$ cat src/rtl/vram_pkg.sv
// Shared widths, blanking value and address packing for the VRAM arbiter slice.
package vram_pkg;
  localparam int ADDR_W = 19;
  localparam int PIX_W = 12;
  localparam int ROW_W = 9;
  localparam int COL_W = 10;
  localparam logic [PIX_W-1:0] BLANK_PIX = 12'h000;
  localparam int RD_LATENCY = 3;

  function automatic logic [ADDR_W-1:0] pack_addr(input logic [ROW_W-1:0] row,
                                                  input logic [COL_W-1:0] col);
    return {row, col};
  endfunction
endpackage

$ cat src/rtl/vram_wr_fifo.sv
// Synchronous FIFO buffering renderer writes; power-of-two depth, pointers wrap naturally.
module vram_wr_fifo
  import vram_pkg::*;
#(
  parameter int DEPTH = 4,
  parameter int WIDTH = ADDR_W + PIX_W,
  localparam int PTR_W = $clog2(DEPTH),
  localparam int LVL_W = PTR_W + 1
) (
  input  logic             clk,
  input  logic             rst,
  input  logic             push,
  input  logic [WIDTH-1:0] push_data,
  input  logic             pop,
  output logic [WIDTH-1:0] pop_data,
  output logic             full,
  output logic             empty,
  output logic [LVL_W-1:0] level
);

  logic [WIDTH-1:0] store [DEPTH];
  logic [PTR_W-1:0] wr_ptr;
  logic [PTR_W-1:0] rd_ptr;
  logic             push_ok;
  logic             pop_ok;

  assign full     = (level == LVL_W'(DEPTH));
  assign empty    = (level == '0);
  assign push_ok  = push && !full;
  assign pop_ok   = pop && !empty;
  assign pop_data = store[rd_ptr];

  // Storage carries no reset; only the pointers and level define validity.
  always_ff @(posedge clk) begin
    if (push_ok) begin
      store[wr_ptr] <= push_data;
    end
  end

  always_ff @(posedge clk or posedge rst) begin
    if (rst) begin
      wr_ptr <= '0;
      rd_ptr <= '0;
      level  <= '0;
    end else begin
      if (push_ok) begin
        wr_ptr <= wr_ptr + 1'b1;
      end
      if (pop_ok) begin
        rd_ptr <= rd_ptr + 1'b1;
      end
      case ({push_ok, pop_ok})
        2'b10:   level <= level + 1'b1;
        2'b01:   level <= level - 1'b1;
        default: level <= level;
      endcase
    end
  end

endmodule

$ cat src/rtl/vram_arbiter.sv
// Single-port VRAM arbiter: display reads always win, buffered renderer writes drain in idle cycles.
module vram_arbiter
  import vram_pkg::*;
#(
  parameter int FIFO_DEPTH = 4,
  parameter int STALL_W = 16
) (
  input  logic               vga_clk,
  input  logic               rst,
  input  logic               rdn,
  input  logic [8:0]         row_addr,
  input  logic [9:0]         col_addr,
  output logic [11:0]        pix_data,
  input  logic               wr_valid,
  input  logic [18:0]        wr_addr,
  input  logic [11:0]        wr_data,
  output logic               wr_ready,
  output logic [18:0]        mem_addr,
  output logic               mem_we,
  output logic [11:0]        mem_wdata,
  input  logic [11:0]        mem_rdata,
  output logic [2:0]         fifo_level,
  output logic [STALL_W-1:0] stall_cnt
);

  localparam int WORD_W = ADDR_W + PIX_W;
  localparam int LVL_W = $clog2(FIFO_DEPTH) + 1;

  logic [WORD_W-1:0]     head;
  logic [LVL_W-1:0]      level;
  logic                  full;
  logic                  empty;
  logic                  push;
  logic                  pop;
  logic                  rd_req;
  logic [RD_LATENCY-2:0] rd_v;

  // Renderer handshake: a write transfers on the edge where wr_valid && wr_ready;
  // wr_ready depends only on occupancy (never on wr_valid) and is low during reset.
  assign wr_ready   = !rst && !full;
  assign push       = wr_valid && wr_ready;
  assign rd_req     = !rdn;
  assign pop        = rdn && !empty;
  assign fifo_level = 3'(level);

  vram_wr_fifo #(
    .DEPTH(FIFO_DEPTH),
    .WIDTH(WORD_W)
  ) u_fifo (
    .clk      (vga_clk),
    .rst      (rst),
    .push     (push),
    .push_data({wr_addr, wr_data}),
    .pop      (pop),
    .pop_data (head),
    .full     (full),
    .empty    (empty),
    .level    (level)
  );

  always_ff @(posedge vga_clk or posedge rst) begin
    if (rst) begin
      mem_addr  <= '0;
      mem_we    <= 1'b0;
      mem_wdata <= '0;
      rd_v      <= '0;
      pix_data  <= BLANK_PIX;
      stall_cnt <= '0;
    end else begin
      // rd_v tracks a read from address issue through the VRAM's one-cycle data latency.
      rd_v     <= {rd_v[RD_LATENCY-3:0], rd_req};
      pix_data <= rd_v[RD_LATENCY-2] ? mem_rdata : BLANK_PIX;

      if (rd_req) begin
        mem_addr <= pack_addr(row_addr, col_addr);
        mem_we   <= 1'b0;
      end else if (!empty) begin
        mem_addr  <= head[WORD_W-1:PIX_W];
        mem_wdata <= head[PIX_W-1:0];
        mem_we    <= 1'b1;
      end else begin
        mem_we <= 1'b0;
      end

      if (rd_req && !empty && (stall_cnt != '1)) begin
        stall_cnt <= stall_cnt + 1'b1;
      end
    end
  end

endmodule

$ cat config.mk
export PLATFORM = ihp-sg13g2
export DESIGN_NAME = vram_arbiter
export DESIGN_NICKNAME = d
export VERILOG_FILES = /design/src/rtl/vram_pkg.sv /design/src/rtl/vram_wr_fifo.sv /design/src/rtl/vram_arbiter.sv
export SDC_FILE = /design/constraint.sdc
export NUM_CORES = 1
export LEC_CHECK = 0
export ABC_AREA = 0
export BUFFER_PORTS_ARGS = -buffer_cell sg13g2_buf_1
export CORE_ASPECT_RATIO = 0.5
export CORE_MARGIN = 25
export CORE_UTILIZATION = 61
export DETAILED_ROUTE_END_ITERATION = 7
export PLACE_DENSITY = 0.86
export SKIP_LAST_GASP = 1
export SLEW_MARGIN = 20
export SYNTH_ARGS = -nofsm -noshare
export SYNTH_HDL_FRONTEND = slang
export SYNTH_SLANG_ARGS = --single-unit
$ cat constraint.sdc
create_clock -name vga_clk -period 2.8 [get_ports vga_clk]
set_input_delay 0.28 -clock vga_clk [delete_from_list [all_inputs] [get_ports vga_clk]]
set_output_delay 0.28 -clock vga_clk [all_outputs]
set_load 0.1 [all_outputs]
$ cat ihp-sg13g2_excerpts/config.mk
# Excerpt of ihp-sg13g2/config.mk
# A value set with ?= is a default, which the design's own settings replace.
export DONT_USE_CELLS += \
sg13g2_lgcp_1 \
sg13g2_sighold \
sg13g2_slgcp_1 \
sg13g2_dfrbp_2
export MIN_ROUTING_LAYER    ?= Metal2
export MAX_ROUTING_LAYER    ?= Metal5
$ cat ihp-sg13g2_excerpts/tech.lef
# Excerpt of ihp-sg13g2/lef/sg13g2_tech.lef
LAYER Metal2
  TYPE ROUTING ;
  DIRECTION VERTICAL ;
  PITCH 0.48 ;
  WIDTH 0.20 ;
END Metal2
LAYER Metal3
  TYPE ROUTING ;
  DIRECTION HORIZONTAL ;
  PITCH 0.42 ;
  WIDTH 0.20 ;
END Metal3
LAYER Metal4
  TYPE ROUTING ;
  DIRECTION VERTICAL ;
  PITCH 0.48 ;
  WIDTH 0.20 ;
END Metal4
LAYER Metal5
  TYPE ROUTING ;
  DIRECTION HORIZONTAL ;
  PITCH 0.42 ;
  WIDTH 0.20 ;
END Metal5
# Excerpt of ihp-sg13g2/lef/sg13g2_stdcell.lef
SITE CoreSite
  CLASS CORE ;
  SIZE 0.48 BY 3.78 ;
END CoreSite
$ cat ihp-sg13g2_excerpts/setRC.tcl
# Excerpt of ihp-sg13g2/setRC.tcl
# kohm/um and pF/um, for estimates until the routed wires are extracted.
set_layer_rc -layer Metal2 -resistance 2.53519E-03 -capacitance 1.69121E-04
set_layer_rc -layer Metal3 -resistance 1.54329E-03 -capacitance 1.82832E-04
set_layer_rc -layer Metal4 -resistance 6.31424E-04 -capacitance 1.66454E-04
set_layer_rc -layer Metal5 -resistance 6.84051E-04 -capacitance 8.57431E-05
set_wire_rc -signal -resistance 2.07259E-03 -capacitance 1.73072E-04
set_wire_rc -clock -resistance 2.48603E-03 -capacitance 1.44812E-04
$ cat ihp-sg13g2_excerpts/cells.lib
/* An excerpt, not the whole library; the values are those that the flow read. Cells: for some kinds
   of gate, the type with the most instances after synthesis of run 1. It also covers part of the
   worst setup path after layout of run 1. Some of that path's arcs have their delay table, in full.
   Further tables are examples, with their first few index points only. Everything else is left out.
   */
/* ihp-sg13g2/lib/sg13g2_stdcell_typ_1p20V_25C.lib */
library (sg13g2_stdcell_typ_1p20V_25C) {
  delay_model : table_lookup;
  capacitive_load_unit (1,pf);
  leakage_power_unit : "1pW";
  time_unit : "1ns";
  voltage_unit : "1V";
  nom_temperature : 25;
  nom_voltage : 1.2;
  operating_conditions (sg13g2_stdcell_typ_1p20V_25C) {
    process : 1;
    temperature : 25;
    voltage : 1.2;
  }
  lu_table_template (TIMING_DELAY_7x7ds1) {
    variable_1 : input_net_transition;
    variable_2 : total_output_net_capacitance;
  }
  power_lut_template (passive_POWER_7x1ds1) {
    variable_1 : input_transition_time;
  }
  cell (sg13g2_a21oi_1) {
    area : 9.072;
    cell_leakage_power : 114.477;
    pin (Y) {
      direction : "output";
      function : "!((A1*A2)+B1)";
      max_capacitance : 0.3;
    }
    pin (A1) {
      direction : "input";
      capacitance : 0.00301392;
    }
    pin (A2) {
      direction : "input";
      capacitance : 0.00304949;
    }
    pin (B1) {
      direction : "input";
      capacitance : 0.00287829;
    }
  }
  cell (sg13g2_a21oi_2) {
    area : 14.5152;
    pin (Y) {
      direction : "output";
      function : "!((A1*A2)+B1)";
      max_capacitance : 0.6;
      timing () {
        related_pin : "A2";
        timing_sense : negative_unate;
        timing_type : combinational;
        cell_rise (TIMING_DELAY_7x7ds1) {
          index_1 ("0.0186, 0.0966, 0.174, 0.3294, 0.6408, 1.263, 2.5074");
          index_2 ("0.001, 0.0468, 0.078, 0.1296, 0.216, 0.36, 0.6");
          values ( \
            "0.0509954, 0.185723, 0.276053, 0.425305, 0.674506, 1.09062, 1.78287", \
            "0.0785486, 0.218856, 0.309313, 0.458601, 0.708429, 1.12431, 1.81796", \
            "0.0945351, 0.246691, 0.338073, 0.487466, 0.737381, 1.15398, 1.84574", \
            "0.115043, 0.29586, 0.39299, 0.545452, 0.796008, 1.21197, 1.90491", \
            "0.139365, 0.374467, 0.487033, 0.653668, 0.913164, 1.33236, 2.02566", \
            "0.166534, 0.485578, 0.62723, 0.82579, 1.11708, 1.55978, 2.26214", \
            "0.203125, 0.633946, 0.824522, 1.08217, 1.43557, 1.9471, 2.70491" \
          );
        }
      }
    }
    pin (A1) {
      direction : "input";
      capacitance : 0.00581304;
    }
    pin (A2) {
      direction : "input";
      capacitance : 0.00608028;
    }
    pin (B1) {
      direction : "input";
      capacitance : 0.00564011;
    }
  }
  cell (sg13g2_dfrbpq_1) {
    area : 48.9888;
    cell_leakage_power : 510.516;
    pin (Q) {
      direction : "output";
      function : "IQ";
      max_capacitance : 0.3;
    }
    pin (CLK) {
      direction : "input";
      capacitance : 0.00276968;
      internal_power () {
        rise_power (passive_POWER_7x1ds1) {
          index_1 ("0.0186, 0.0966");
          values ( \
            "0.0110468, 0.0106605" \
          );
        }
      }
    }
    pin (D) {
      direction : "input";
      capacitance : 0.00141962;
    }
    pin (RESET_B) {
      direction : "input";
      capacitance : 0.00508666;
    }
    ff (IQ,IQN) {
      clear : "RESET_B'";
      clocked_on : "CLK";
      next_state : "D";
    }
  }
  cell (sg13g2_mux2_1) {
    area : 18.144;
    cell_leakage_power : 246.339;
    pin (X) {
      direction : "output";
      function : "(!S*A0)+(S*A1)";
      max_capacitance : 0.3;
    }
    pin (A0) {
      direction : "input";
      capacitance : 0.00278055;
    }
    pin (A1) {
      direction : "input";
      capacitance : 0.00288461;
    }
    pin (S) {
      direction : "input";
      capacitance : 0.00505031;
    }
  }
  cell (sg13g2_nand2_1) {
    area : 7.2576;
    cell_leakage_power : 81.2456;
    pin (Y) {
      direction : "output";
      function : "!(A*B)";
      max_capacitance : 0.3;
    }
    pin (A) {
      direction : "input";
      capacitance : 0.00288593;
    }
    pin (B) {
      direction : "input";
      capacitance : 0.00297812;
    }
  }
  cell (sg13g2_nand3b_1) {
    area : 12.7008;
    pin (Y) {
      direction : "output";
      function : "!(!A_N*B*C)";
      max_capacitance : 0.3;
      timing () {
        related_pin : "C";
        timing_sense : negative_unate;
        timing_type : combinational;
        cell_fall (TIMING_DELAY_7x7ds1) {
          index_1 ("0.0186, 0.0966, 0.174, 0.3294, 0.6408, 1.263, 2.5074");
          index_2 ("0.001, 0.0234, 0.039, 0.0648, 0.108, 0.18, 0.3");
          values ( \
            "0.0602347, 0.196311, 0.289526, 0.443685, 0.701302, 1.13078, 1.84671", \
            "0.0852217, 0.226951, 0.320666, 0.475036, 0.733121, 1.16292, 1.87931", \
            "0.10193, 0.253028, 0.347963, 0.502714, 0.761096, 1.19073, 1.90678", \
            "0.125252, 0.297875, 0.3982, 0.556315, 0.81563, 1.24579, 1.96327", \
            "0.156048, 0.372453, 0.48493, 0.655241, 0.923731, 1.35708, 2.07363", \
            "0.194118, 0.488339, 0.623842, 0.820704, 1.115, 1.57035, 2.29791", \
            "0.252543, 0.653643, 0.835225, 1.07949, 1.42691, 1.93549, 2.71271" \
          );
        }
      }
    }
    pin (A_N) {
      direction : "input";
      capacitance : 0.00222256;
    }
    pin (B) {
      direction : "input";
      capacitance : 0.00297309;
    }
    pin (C) {
      direction : "input";
      capacitance : 0.00298984;
    }
  }
}
## The excerpt's cells in the synthesized netlist of run 1

Cells by type:

| cell type | count | total area (um^2) |
|---|---|---|
| dfrbpq_1 | 193 | 9454.8 |
| mux2_1 | 137 | 2485.7 |
| nand2_1 | 26 | 188.7 |
| a21oi_1 | 24 | 217.7 |
| a21oi_2 | 1 | 14.5 |
| nand3b_1 | 1 | 12.7 |
| other types (30) | 184 | 2815.2 |
| all cells | 566 | 15189.4 |

## Cell delays on the worst setup path of the routed design of run 1

With extracted wires. A load is pins plus wire; the timer also models wire resistance, so a delay can differ from the table's value at that load.

- Kind: register to register
- Launch clock arrival: 0.3599 ns

Arcs:

| cell type | pins | transitions | input wire delay (ns) | input transition (ns) | fanout | load (pF) | arc delay (ns) | arrival at the output (ns) |
|---|---|---|---|---|---|---|---|---|
| dfrbpq_1 | CLK->Q | rise->rise | 0.0000 | 0.0256 | 8 | 0.0350 | 0.2571 | 0.6170 |
| nor2_2 | A->Y | rise->fall | 0.0002 | 0.1471 | 3 | 0.0175 | 0.0963 | 0.7134 |
| a21oi_2 | A2->Y | fall->rise | 0.0001 | 0.0628 | 8 | 0.0441 | 0.1960 | 0.9095 |
| nand3b_1 | C->Y | rise->fall | 0.0007 | 0.2035 | 5 | 0.0304 | 0.3041 | 1.2142 |
| buf_1 | A->X | fall->fall | 0.0002 | 0.2746 | 8 | 0.0589 | 0.2620 | 1.4764 |
| buf_1 | A->X | fall->fall | 0.0016 | 0.1875 | 8 | 0.0586 | 0.2443 | 1.7223 |
| mux2_1 | S->X | fall->rise | 0.0015 | 0.1862 | 1 | 0.0042 | 0.1819 | 1.9056 |

- Arrival: 1.9057 ns
- Data required time: 3.0490 ns
- Slack: 1.1433 ns

==> metrics.yaml, run 1 <==
run_status:
  status: "complete, but fails checks"
  violations: "fanout limit"
sta:
  max_freq_mhz: 603.6
  final.min_clock_period_ns: 1.657
  hold_viol: 0
  tightest_slew_ns: 0.4480
  drv_fanout: 1
  setup_tns_ns: 0
  slew_viol_final: 0
  rsz0062_at_grt: "no"
  clock_skew_ns: 0.009227
  period_share_pct: 59.17
  setup_viol: 0
  hold_ws_ns: 0.05969
  relSlewSlack_pct: 82.13
floorplanning:
  num_rows: 29
  num_tap_cells: 0
  ios: 130
  die_y_um: 161.6
  die_area_um2: 44140
  core_area_um2: 24410
  fp.dieW_um: 273.2
  initial_core_util_pct: 62.22
min_path:
  holdPathStages: 2
  hp-start: "mem_rdata[2]"
  min_path_type: "input port to flop"
  hold-path-endpoint: "pix_data[2]$_DFF_PP0_"
yosys:
  postSynthCellCount: 566
  synth_cell_type_count: 36
  yosysMostFrequentCell: "dfrbpq_1"
  ys_warn_count: 1
  avgSynthCellArea_um2: 26.84
  synth_area_leader_cell: "dfrbpq_1"
  synth_common_cells: "dfrbpq_1, mux2_1, mux4_1"
  synth_area_um2: 15190
  ys_seq_area_share_pct: 62.25
  ys_seq_elements: 193
  synth_area_leaders: "dfrbpq_1, mux2_1, mux4_1"
  synth_top_area_share_pct: 62.25
  ys.flop_type: "dfrbpq_1"
power_and_ir_drop:
  clockPowerShare_pct: 21.8
  vdd_ir_drop_max_mv: 7.556
  p_int_w: 0.008457
  pwr-share-comb_pct: 27.5
  seqPwrFrac_pct: 50.7
  p_per_area_nw_per_um2: 630.4
  switchingPower_w: 0.003156
  swShare_pct: 27.17
  leakage_nw: 530.3
setup_path:
  slowest_delay_ns: 0.30
  rr_worst_depth: 6
  worstSetupStartpointType: "flop"
  arrival_ns: 1.91
  crit_path_frequent_cell: "buf_1"
  r2r_start: "u_fifo.level[0]$_DFFE_PP0P_"
  cpMaxStageDelayCell: "nand3b_1"
  cp_top_family: "buffers and inverters"
  r2r_slack_ns: 1.14
  worstSetupPathType: "flop to flop"
  cp_cell_sequence: "nor2_2 -> a21oi_2 -> nand3b_1 -> buf_1 -> buf_1 -> mux2_1"
  required_ns: 3.05
  cp_max_fo: 8
  endpoint_kind: "flop"
  critical_path_buf_inv_count: 2
  r2r-end: "u_fifo.store[2][16]$_DFFE_PP_"
clock_network:
  cts-root-buf: "buf_8"
  clk_latency_ns: 0.37
  cts_hold_buf: 0
  cts_tree: "built"
  htree_levels: 5
  cts_max_path_buffers: 3
  postCtsSetupBuffers: 0
  cts_sinks: 193
  cts.clk_slew.worst_paths_ns: 0.03
  cts_made_buffers: 49
  post_cts_resize_count: 0
detailed_routing:
  wl_metal4_um: 808
  wl_metal3_um: 10420
  vias: 5339
  drcViolationCount: 0
  drt_iter0_drc: 289
  wire_per_inst_um: 31.57
  vias_per_cell: 6.053
  wl_metal2_um: 16620
  drtPass1Iterations: 4
  routed_wl_um: 27850
  drtAntennaViolNets: 0
grt:
  grt_first_pass_wirelength_um: 42440
  grt_antenna_before_repair: 0
  first_global_vias: 5660
  grt_overflow: 0
  grt_max_degree: 17
  grt_use_total_pct: 8.338
final_layout:
  utilization_pct: 75.45
  final_cell_area_um2: 18420
  fin_nets: 949
  final.fill_count: 876
  drive_above_1_share_pct: 6.689
  num_antenna_cells: 0
  syn_to_final_growth_pct: 21.27
job:
  drv_cap: 0
place:
  gp_congestion: 0.4734
  io_buffers: 129
  dp_hpwl_um: 19930
  place_area_um2: 16910
-- per-stage QoR --
stage	instances	setup slack (ns)	power [W]
after floorplan	689	0.8684	0.008489
after global placement	832	1.096	0.008974
after detailed placement	832	1.064	0.009070
after CTS	882	1.143	0.01165
after global routing	882	1.001	0.01203
final	882	1.143	0.01161
-- cell families after synthesis --
kind of cell,Yosys count,share of synthesized area [%]
AO/OA/AOI/OAI,48,3.185
XOR/XNOR,18,1.720
buffers and inverters,61,4.014
flip-flops,193,62.25
multiplexers,169,24.27
other,1,0.04778
AND/OR/NAND/NOR,76,4.515
-- power groups by stage --
| stage | Clock [W] | Sequential, W | Combinational [W] |
|---|---|---|---|
| final | 0.00253 | 0.00589 | 0.00319 |
| after global routing | 0.00266 | 0.00599 | 0.00338 |
| after CTS | 0.00254 | 0.00590 | 0.00321 |
| after detailed placement | 0 | 0.00591 | 0.00316 |
| after global placement | 0 | 0.00587 | 0.00311 |
| after floorplan | 0 | 0.00674 | 0.00175 |
-- cells in the final DEF, fill, tap and decap left out, types with 12 or more instances in the layout --
cell type and count:
a22oi_1 19, buf_1 179, mux2_1 137, inv_1 24
tiehi 124, dfrbpq_1 193, a21oi_1 24, mux4_1 31
buf_16 16, buf_8 33, nand2_1 26, and2_1 16
xnor2_1 12
-- routing by layer --
metal | global-route usage, % | vias to the layer above | part of all wire (%)
Metal4 | 0.2360 | 0 | 2.9
Metal3 | 11.13 | 111 | 37
Metal2 | 23.33 | 2497 | 60
Metal5 | 0 | - | 0
Metal1 | - | 2731 | -
-- worst max path at each step --
stage	startpoint	cells after the start	slack [ns]	endpoint
6_report	u_fifo.level[0]$_DFFE_PP0P_	6	1.14	u_fifo.store[2][16]$_DFFE_PP_
5_1_grt	u_fifo.level[0]$_DFFE_PP0P_	7	1.00	u_fifo.store[0][19]$_DFFE_PP_
4_1_cts	u_fifo.level[0]$_DFFE_PP0P_	7	1.14	u_fifo.store[0][17]$_DFFE_PP_
3_5_place_dp	rst	7	1.06	u_fifo.store[2][16]$_DFFE_PP_
3_3_place_gp	rst	7	1.10	u_fifo.store[2][14]$_DFFE_PP_
2_1_floorplan	rst	4	0.87	u_fifo.level[2]$_DFFE_PP0P_
-- cell type report --
class | count | area (µm²) | share of cell area, %
Inverter | 25 | 139.7 | 0.7584
Clock buffer | 49 | 1504 | 8.165
Multi-Input combinational cell | 311 | 5118 | 27.78
Clock inverter | 1 | 5.443 | 0.02955
Sequential cell | 193 | 9455 | 51.32
Timing Repair Buffer | 179 | 1299 | 7.052
Tie cell | 124 | 899.9 | 4.885
-- flip-flops by register name (all words and copies together), names as in the netlist --
signal         count
u_fifo.rd_ptr      2
u_fifo.wr_ptr      2
mem_wdata         12
rd_v               2
pix_data          12
u_fifo.level       3
u_fifo.store     124
mem_addr          19
mem_we             1
stall_cnt         16
-- worst reg2reg max path, delay by kind of cell (launching register included) --
family | cells | stage delay [ns]
buf+inv | 2 | 0.51
simple gates | 2 | 0.40
flops | 1 | 0.26
compound gates | 1 | 0.20
mux | 1 | 0.18
(Power assumes the default switching activity.)
==> run 2, diff against run 1 <==
--- a/config.mk
+++ b/config.mk
@@ -9,9 +9,9 @@
 export BUFFER_PORTS_ARGS = -buffer_cell sg13g2_buf_1
 export CORE_ASPECT_RATIO = 0.5
 export CORE_MARGIN = 25
-export CORE_UTILIZATION = 61
+export CORE_UTILIZATION = 57
 export DETAILED_ROUTE_END_ITERATION = 7
-export PLACE_DENSITY = 0.86
+export PLACE_DENSITY = 0.81
 export SKIP_LAST_GASP = 1
 export SLEW_MARGIN = 20
 export SYNTH_ARGS = -nofsm -noshare
==> constraint.sdc (replaced) <==
create_clock -name vga_clk -period 1.55 [get_ports vga_clk]
set_input_delay 0.155 -clock vga_clk [delete_from_list [all_inputs] [get_ports vga_clk]]
set_output_delay 0.155 -clock vga_clk [all_outputs]
set_load 0.1 [all_outputs]
==> run 2 against run 1 <==
Against the previous run:
- wire length decreased by 2.3%
- setup slack lost 0.95 ns
- sequential share of layout area is 2.0 points lower
- critical path type unchanged
- fmax increased by 22%
- total power grew 81%
- final area is 4.1% higher
- largest cell class unchanged
- final cell count is 5.8% higher
- the flow still finishes with violations (fanout limit)
- count of clock-buffer cells in the layout increased by 1
- sequential power grew 80%
- global-route usage is 0.53 points lower
==> metrics.yaml, run 2 (synthesized netlist as in run 1, its figures left out) <==
grt:
  grt_overflow: 0
  first_global_vias: 5873
  grt_antenna_before_repair: 0
  grt_max_degree: 17
  grt_first_pass_wirelength_um: 42210
  grt_use_total_pct: 7.811
place:
  dp_hpwl_um: 19920
  post-place-ws_ns: 0.1989
  gp_congestion: 0.4880
  io_buffers: 129
  place_inst: 843
final_layout:
  final-seq-area_um2: 9457
  fin_cells: 933
  top_register: "u_fifo.store"
  syn_to_final_growth_pct: 26.30
  drive_above_1_share_pct: 7.824
  final.fill_count: 1021
  reg.largest.list: "u_fifo.store x124, mem_addr x19, stall_cnt x16"
  multi_input_area_um2: 5118
  num_antenna_cells: 0
  final_cell_mix: "dfrbpq_1, buf_1, mux2_1"
  final_common_cell: "dfrbpq_1"
  largest_reg_flops: 124
  fin_nets: 999
setup_path:
  endpoint_kind: "flop"
  required_ns: 1.80
  cp_cell_sequence: "nor2_2 -> a21oi_2 -> inv_2 -> nor3_2 -> buf_1 -> buf_2 -> mux2_1"
  cpMaxStageDelayCell: "dfrbpq_1"
  critical_path_buf_inv_count: 3
  cp_top_family: "buffers and inverters"
  arrival_ns: 1.61
  cp_max_fo: 8
  worstSetupStartpointType: "flop"
  worstSetupPathType: "flop to flop"
  slowest_delay_ns: 0.24
detailed_routing:
  wl_metal3_um: 10360
  drtAntennaViolNets: 0
  vias: 5341
  routed_wl_um: 27200
  wl_metal4_um: 402
  wire_per_inst_um: 29.15
  drcViolationCount: 0
  drt_iter0_drc: 284
  wl_metal2_um: 16440
  drtPass1Iterations: 5
  vias_per_cell: 5.725
sta:
  final.min_clock_period_ns: 1.359
  max_freq_mhz: 735.8
  period_share_pct: 87.68
  clock_skew_ns: 0.009299
  drv_fanout: 1
  relSlewSlack_pct: 82.08
  slew_viol_final: 0
  setup_viol: 0
  hold_ws_ns: 0.02398
  setup_slack_ns: 0.1910
  tightest_slew_ns: 0.4494
  hold_viol: 0
  rsz0062_at_grt: "no"
  setup_tns_ns: 0
floorplanning:
  ios: 130
  fp.dieW_um: 280.9
  num_tap_cells: 0
  initial_core_util_pct: 58.14
  die_y_um: 165.4
  die_area_um2: 46460
  num_rows: 30
  core_area_um2: 26130
power_and_ir_drop:
  p_per_area_nw_per_um2: 1093
  vdd_ir_drop_max_mv: 8.666
  finalPower_w: 0.02097
  leakage_nw: 591.9
clock_network:
  cts_tree: "built"
  cts.clk_slew.worst_paths_ns: 0.03
  cts_made_buffers: 49
  cts-root-buf: "buf_8"
  clk_latency_ns: 0.37
  htree_levels: 5
  cts_max_path_buffers: 3
  cts_sinks: 193
  post_cts_resize_count: 0
run_status:
  violations: "fanout limit"
  status: "complete, but fails checks"
job:
  drv_cap: 0
min_path:
  min_path_type: "input port to flop"
[run 2: changes by cell type in the layout (fill, tap and decap cells not counted)]
cell | previous run | this run
dlygate4sd3_1 | 0 | 39
buf_2 | 0 | 11
buf_8 | 33 | 34
dfrbpq_1 | 193 | 192
dfrbpq_2 | 0 | 1
inv_1 | 24 | 23
inv_2 | 2 | 3
[run 2: what timing repair did]
| action | CTS | global route |
|---|---|---|
| setup buffers | 0 | 0 |
| endpoints found under the hold margin | 32 | 14 |
| endpoints found under the setup margin | 0 | 0 |
| hold buffers | 31 | 8 |
[run 2: layout make-up]
| class | instances | share of cell area (%) |
|---|---|---|
| Multi-Input combinational cell | 311 | 26.68 |
| Tie cell | 124 | 4.691 |
| Clock inverter | 1 | 0.02837 |
| Sequential cell | 193 | 49.29 |
| Clock buffer | 50 | 7.878 |
| Inverter | 25 | 0.7377 |
| Timing Repair Buffer | 229 | 10.70 |
[run 2: through the flow]
step | utilization, % | instance area [µm²]
after floorplan | - | 16090
after detailed placement | 65.19 | 17030
after global placement | 65.19 | 17030
after global routing | 73.43 | 19190
final | 73.43 | 19190
after CTS | 72.93 | 19050
[run 2: worst reg2reg max path, stage delays in order (launching register included)]
cell and delay, ns:
dfrbpq_1 0.24, nor2_2 0.08, a21oi_2 0.20, inv_2 0.06, nor3_2 0.10, buf_1 0.18, buf_2 0.19, mux2_1 0.19
[run 2: power by group]
group	switching (W)	internal, W	total, W
clock	0.00151	0.00307	0.00458
combinational	0.00325	0.00253	0.00578
sequential	0.000842	0.00976	0.0106
[run 2: layer usage]
layer   up-vias  GRT usage, %  share of wire [%]
Metal1     2823             -                  -
Metal2     2435         21.99                 60
Metal3       83         10.75                 38
Metal4        0             0                1.5
Metal5        -             0                  0
[run 2: worst paths after layout]
path / end / cells after the start / start / slack [ns]
setup / recovery: u_fifo.store[0][11]$_DFFE_PP_ / 7 / u_fifo.level[1]$_DFFE_PP0P_ / 0.19
hold / removal: u_fifo.store[2][30]$_DFFE_PP_ / 2 / wr_addr[18] / 0.02
setup reg to reg: u_fifo.store[0][11]$_DFFE_PP_ / 7 / u_fifo.level[1]$_DFFE_PP0P_ / 0.19
hold reg to reg: rd_v[1]$_DFF_PP0_ / 0 / rd_v[0]$_DFF_PP0_ / 0.19
max in group asynchronous: mem_wdata[2]$_DFFE_PP0P_ / 4 / rst / 0.97
min in group asynchronous: pix_data[0]$_DFF_PP0_ / 3 / rst / 0.18
==> run 3, diff against run 2 <==
--- a/config.mk
+++ b/config.mk
@@ -16,4 +16,5 @@
 export SLEW_MARGIN = 20
 export SYNTH_ARGS = -nofsm -noshare
 export SYNTH_HDL_FRONTEND = slang
+export SYNTH_HIERARCHICAL = 1
 export SYNTH_SLANG_ARGS = --single-unit
==> run 3 against run 2 <==
Against the previous run:
- the run still ends with fanout limit unresolved
- final cell count grew 2.7%
- synthesized area grew 2.4%
- global-route usage up 0.27 points
- fmax down 3.7%
- final area rose by 1.8%
- non-clock buffer count is 4 higher
- die area increased by 1.8%
- wire length up 6.3%
- via count increased by 4.1%
- flip-flop and latch count is the same
- setup slack got worse by 0.053 ns
- critical path depth increased by 2
- critical endpoint is now u_fifo/store[0][18]$_DFFE_PP_
==> metrics.yaml, run 3 <==
setup_path:
  r2r-end: "u_fifo/store[0][18]$_DFFE_PP_"
  critical_path_buf_inv_count: 4
  arrival_ns: 1.66
  worstSetupPathType: "flop to flop"
  worstSetupStartpointType: "flop"
  required_ns: 1.80
  slowest_delay_ns: 0.24
  endpoint_kind: "flop"
  rr_worst_depth: 9
  r2r_slack_ns: 0.14
  r2r_start: "u_fifo/level[2]$_DFFE_PP0P_"
  cp_top_family: "simple AND/OR/NAND/NOR gates"
  cpMaxStageDelayCell: "dfrbpq_2"
  cp_cell_sequence: "inv_8 -> nor3_2 -> nor2_2 -> and2_1 -> inv_8 -> nor4_2 -> buf_2 -> buf_2 -> mux2_1"
  cp_max_fo: 8
yosys:
  synth_cell_type_count: 34
  postSynthCellCount: 590
  synth_area_leader_cell: "dfrbpq_1"
  yosysMostFrequentCell: "dfrbpq_1"
  synth_top_area_share_pct: 60.78
  ys_seq_area_share_pct: 60.78
  ys_warn_count: 4
  synth_area_um2: 15550
  ys_seq_elements: 193
  synth_area_leaders: "dfrbpq_1, mux2_1, mux4_1"
  avgSynthCellArea_um2: 26.36
  synth_common_cells: "dfrbpq_1, mux2_1, a21oi_1"
  ys.flop_type: "dfrbpq_1"
detailed_routing:
  drt_iter0_drc: 264
  wl_metal2_um: 16410
  wl_metal3_um: 11930
  drcViolationCount: 0
  vias_per_cell: 5.805
  routed_wl_um: 28900
  drtPass1Iterations: 4
  vias: 5561
  drtAntennaViolNets: 0
  wire_per_inst_um: 30.17
  wl_metal4_um: 565
grt:
  grt_first_pass_wirelength_um: 44530
  grt_overflow: 0
  grt_antenna_before_repair: 0
  grt_use_total_pct: 8.081
  first_global_vias: 5998
  grt_max_degree: 17
final_layout:
  fin_nets: 1025
  syn_to_final_growth_pct: 25.56
  final.fill_count: 1001
  final-seq-area_um2: 9460
  largest_reg_flops: 124
  drive_above_1_share_pct: 10.23
  reg.largest.list: "u_fifo/store x124, mem_addr x19, stall_cnt x16"
  final_cell_area_um2: 19530
  fin_cells: 958
  utilization_pct: 73.98
  final_common_cell: "dfrbpq_1"
  multi_input_area_um2: 5394
  final_cell_mix: "dfrbpq_1, buf_1, mux2_1"
  num_antenna_cells: 0
  top_register: "u_fifo/store"
clock_network:
  cts_sinks: 193
  cts-root-buf: "buf_8"
  cts_max_path_buffers: 3
  htree_levels: 5
  cts_made_buffers: 49
  clk_latency_ns: 0.37
  cts.clk_slew.worst_paths_ns: 0.03
  cts_tree: "built"
sta:
  setup_slack_ns: 0.1381
  final.min_clock_period_ns: 1.412
  relSlewSlack_pct: 82.07
  tightest_slew_ns: 0.4496
  hold_ws_ns: 0.02185
  max_freq_mhz: 708.3
  setup_viol: 0
  period_share_pct: 91.09
  drv_fanout: 1
  slew_viol_final: 0
  rsz0062_at_grt: "no"
  hold_viol: 0
  clock_skew_ns: 0.009219
min_path:
  hold-path-endpoint: "u_fifo/store[2][6]$_DFFE_PP_"
  hp-start: "wr_data[6]"
  min_path_type: "input port to flop"
  holdPathStages: 2
floorplanning:
  die_y_um: 166.8
  fp.dieW_um: 283.6
  core_area_um2: 26400
  num_rows: 30
  initial_core_util_pct: 58.92
  num_tap_cells: 0
  ios: 130
  die_area_um2: 47310
place:
  io_buffers: 129
  place_area_um2: 17390
  post-place-ws_ns: 0.07249
  dp_hpwl_um: 21100
  place_inst: 870
  gp_congestion: 0.5490
run_status:
  status: "complete, but fails checks"
  violations: "fanout limit"
power_and_ir_drop:
  leakage_nw: 596.8
  p_per_area_nw_per_um2: 1104
  vdd_ir_drop_max_mv: 8.279
job:
  drv_cap: 0
run 3: routing by layer:
| metal | part of all wire (%) | track usage [%] | vias to the layer above |
|---|---|---|---|
| Metal1 | - | - | 2894 |
| Metal2 | 57 | 21.42 | 2551 |
| Metal3 | 41 | 11.87 | 116 |
| Metal4 | 2.0 | 0.06320 | 0 |
| Metal5 | 0 | 0 | - |
run 3: where the power goes:
part	internal (W)	total, W	switching [W]
clock network	0.00306	0.00456	0.00150
logic	0.00281	0.00643	0.00362
registers	0.00973	0.0106	0.000848
run 3: worst max path at each step:
stage,startpoint,end,slack [ns],cells after the start
after floorplan,u_fifo/level[0]$_DFFE_PP0P_,u_fifo/store[0][0]$_DFFE_PP_,-0.36,9
after global placement,u_fifo/level[2]$_DFFE_PP0P_,u_fifo/store[1][22]$_DFFE_PP_,0.08,8
after detailed placement,u_fifo/level[2]$_DFFE_PP0P_,u_fifo/store[1][12]$_DFFE_PP_,0.07,8
after CTS,u_fifo/level[2]$_DFFE_PP0P_,u_fifo/store[1][29]$_DFFE_PP_,0.04,8
after global routing,u_fifo/level[2]$_DFFE_PP0P_,u_fifo/store[0][21]$_DFFE_PP_,0.03,9
final,u_fifo/level[2]$_DFFE_PP0P_,u_fifo/store[0][18]$_DFFE_PP_,0.14,9
run 3: what timing repair did:
item / in CTS / in global routing
endpoints found under the hold margin: 37 / 1
hold buffers: 36 / 1
resized for setup: 0 / 1
endpoints found under the setup margin: 0 / 29
setup buffers: 0 / 1
run 3: kinds of logic after synthesis:
logic type,synth area share [%]
xor gates and xnor gates,1.306
muxes,23.73
and+or+nand+nor,6.719
other,0.04666
buffers and inverters,4.538
DFF,60.78
AOI/OAI and AO/OA,2.881
run 3: final cells by class:
type | count | area share [%]
tie | 124 | 4.608
sequential | 193 | 48.44
inverter | 15 | 0.5481
multi-input combinational | 343 | 27.62
clock inverter | 1 | 0.02787
timing repair buffer | 233 | 11.06
clock buffer | 49 | 7.702
run 3: metrics by stage:
stage / TNS [ns] / power [W]
6_report: 0 / 0.02157
5_1_grt: 0 / 0.02243
4_1_cts: 0 / 0.02162
3_5_place_dp: 0 / 0.01693
3_3_place_gp: 0 / 0.01674
2_1_floorplan: -44.42 / 0.01571
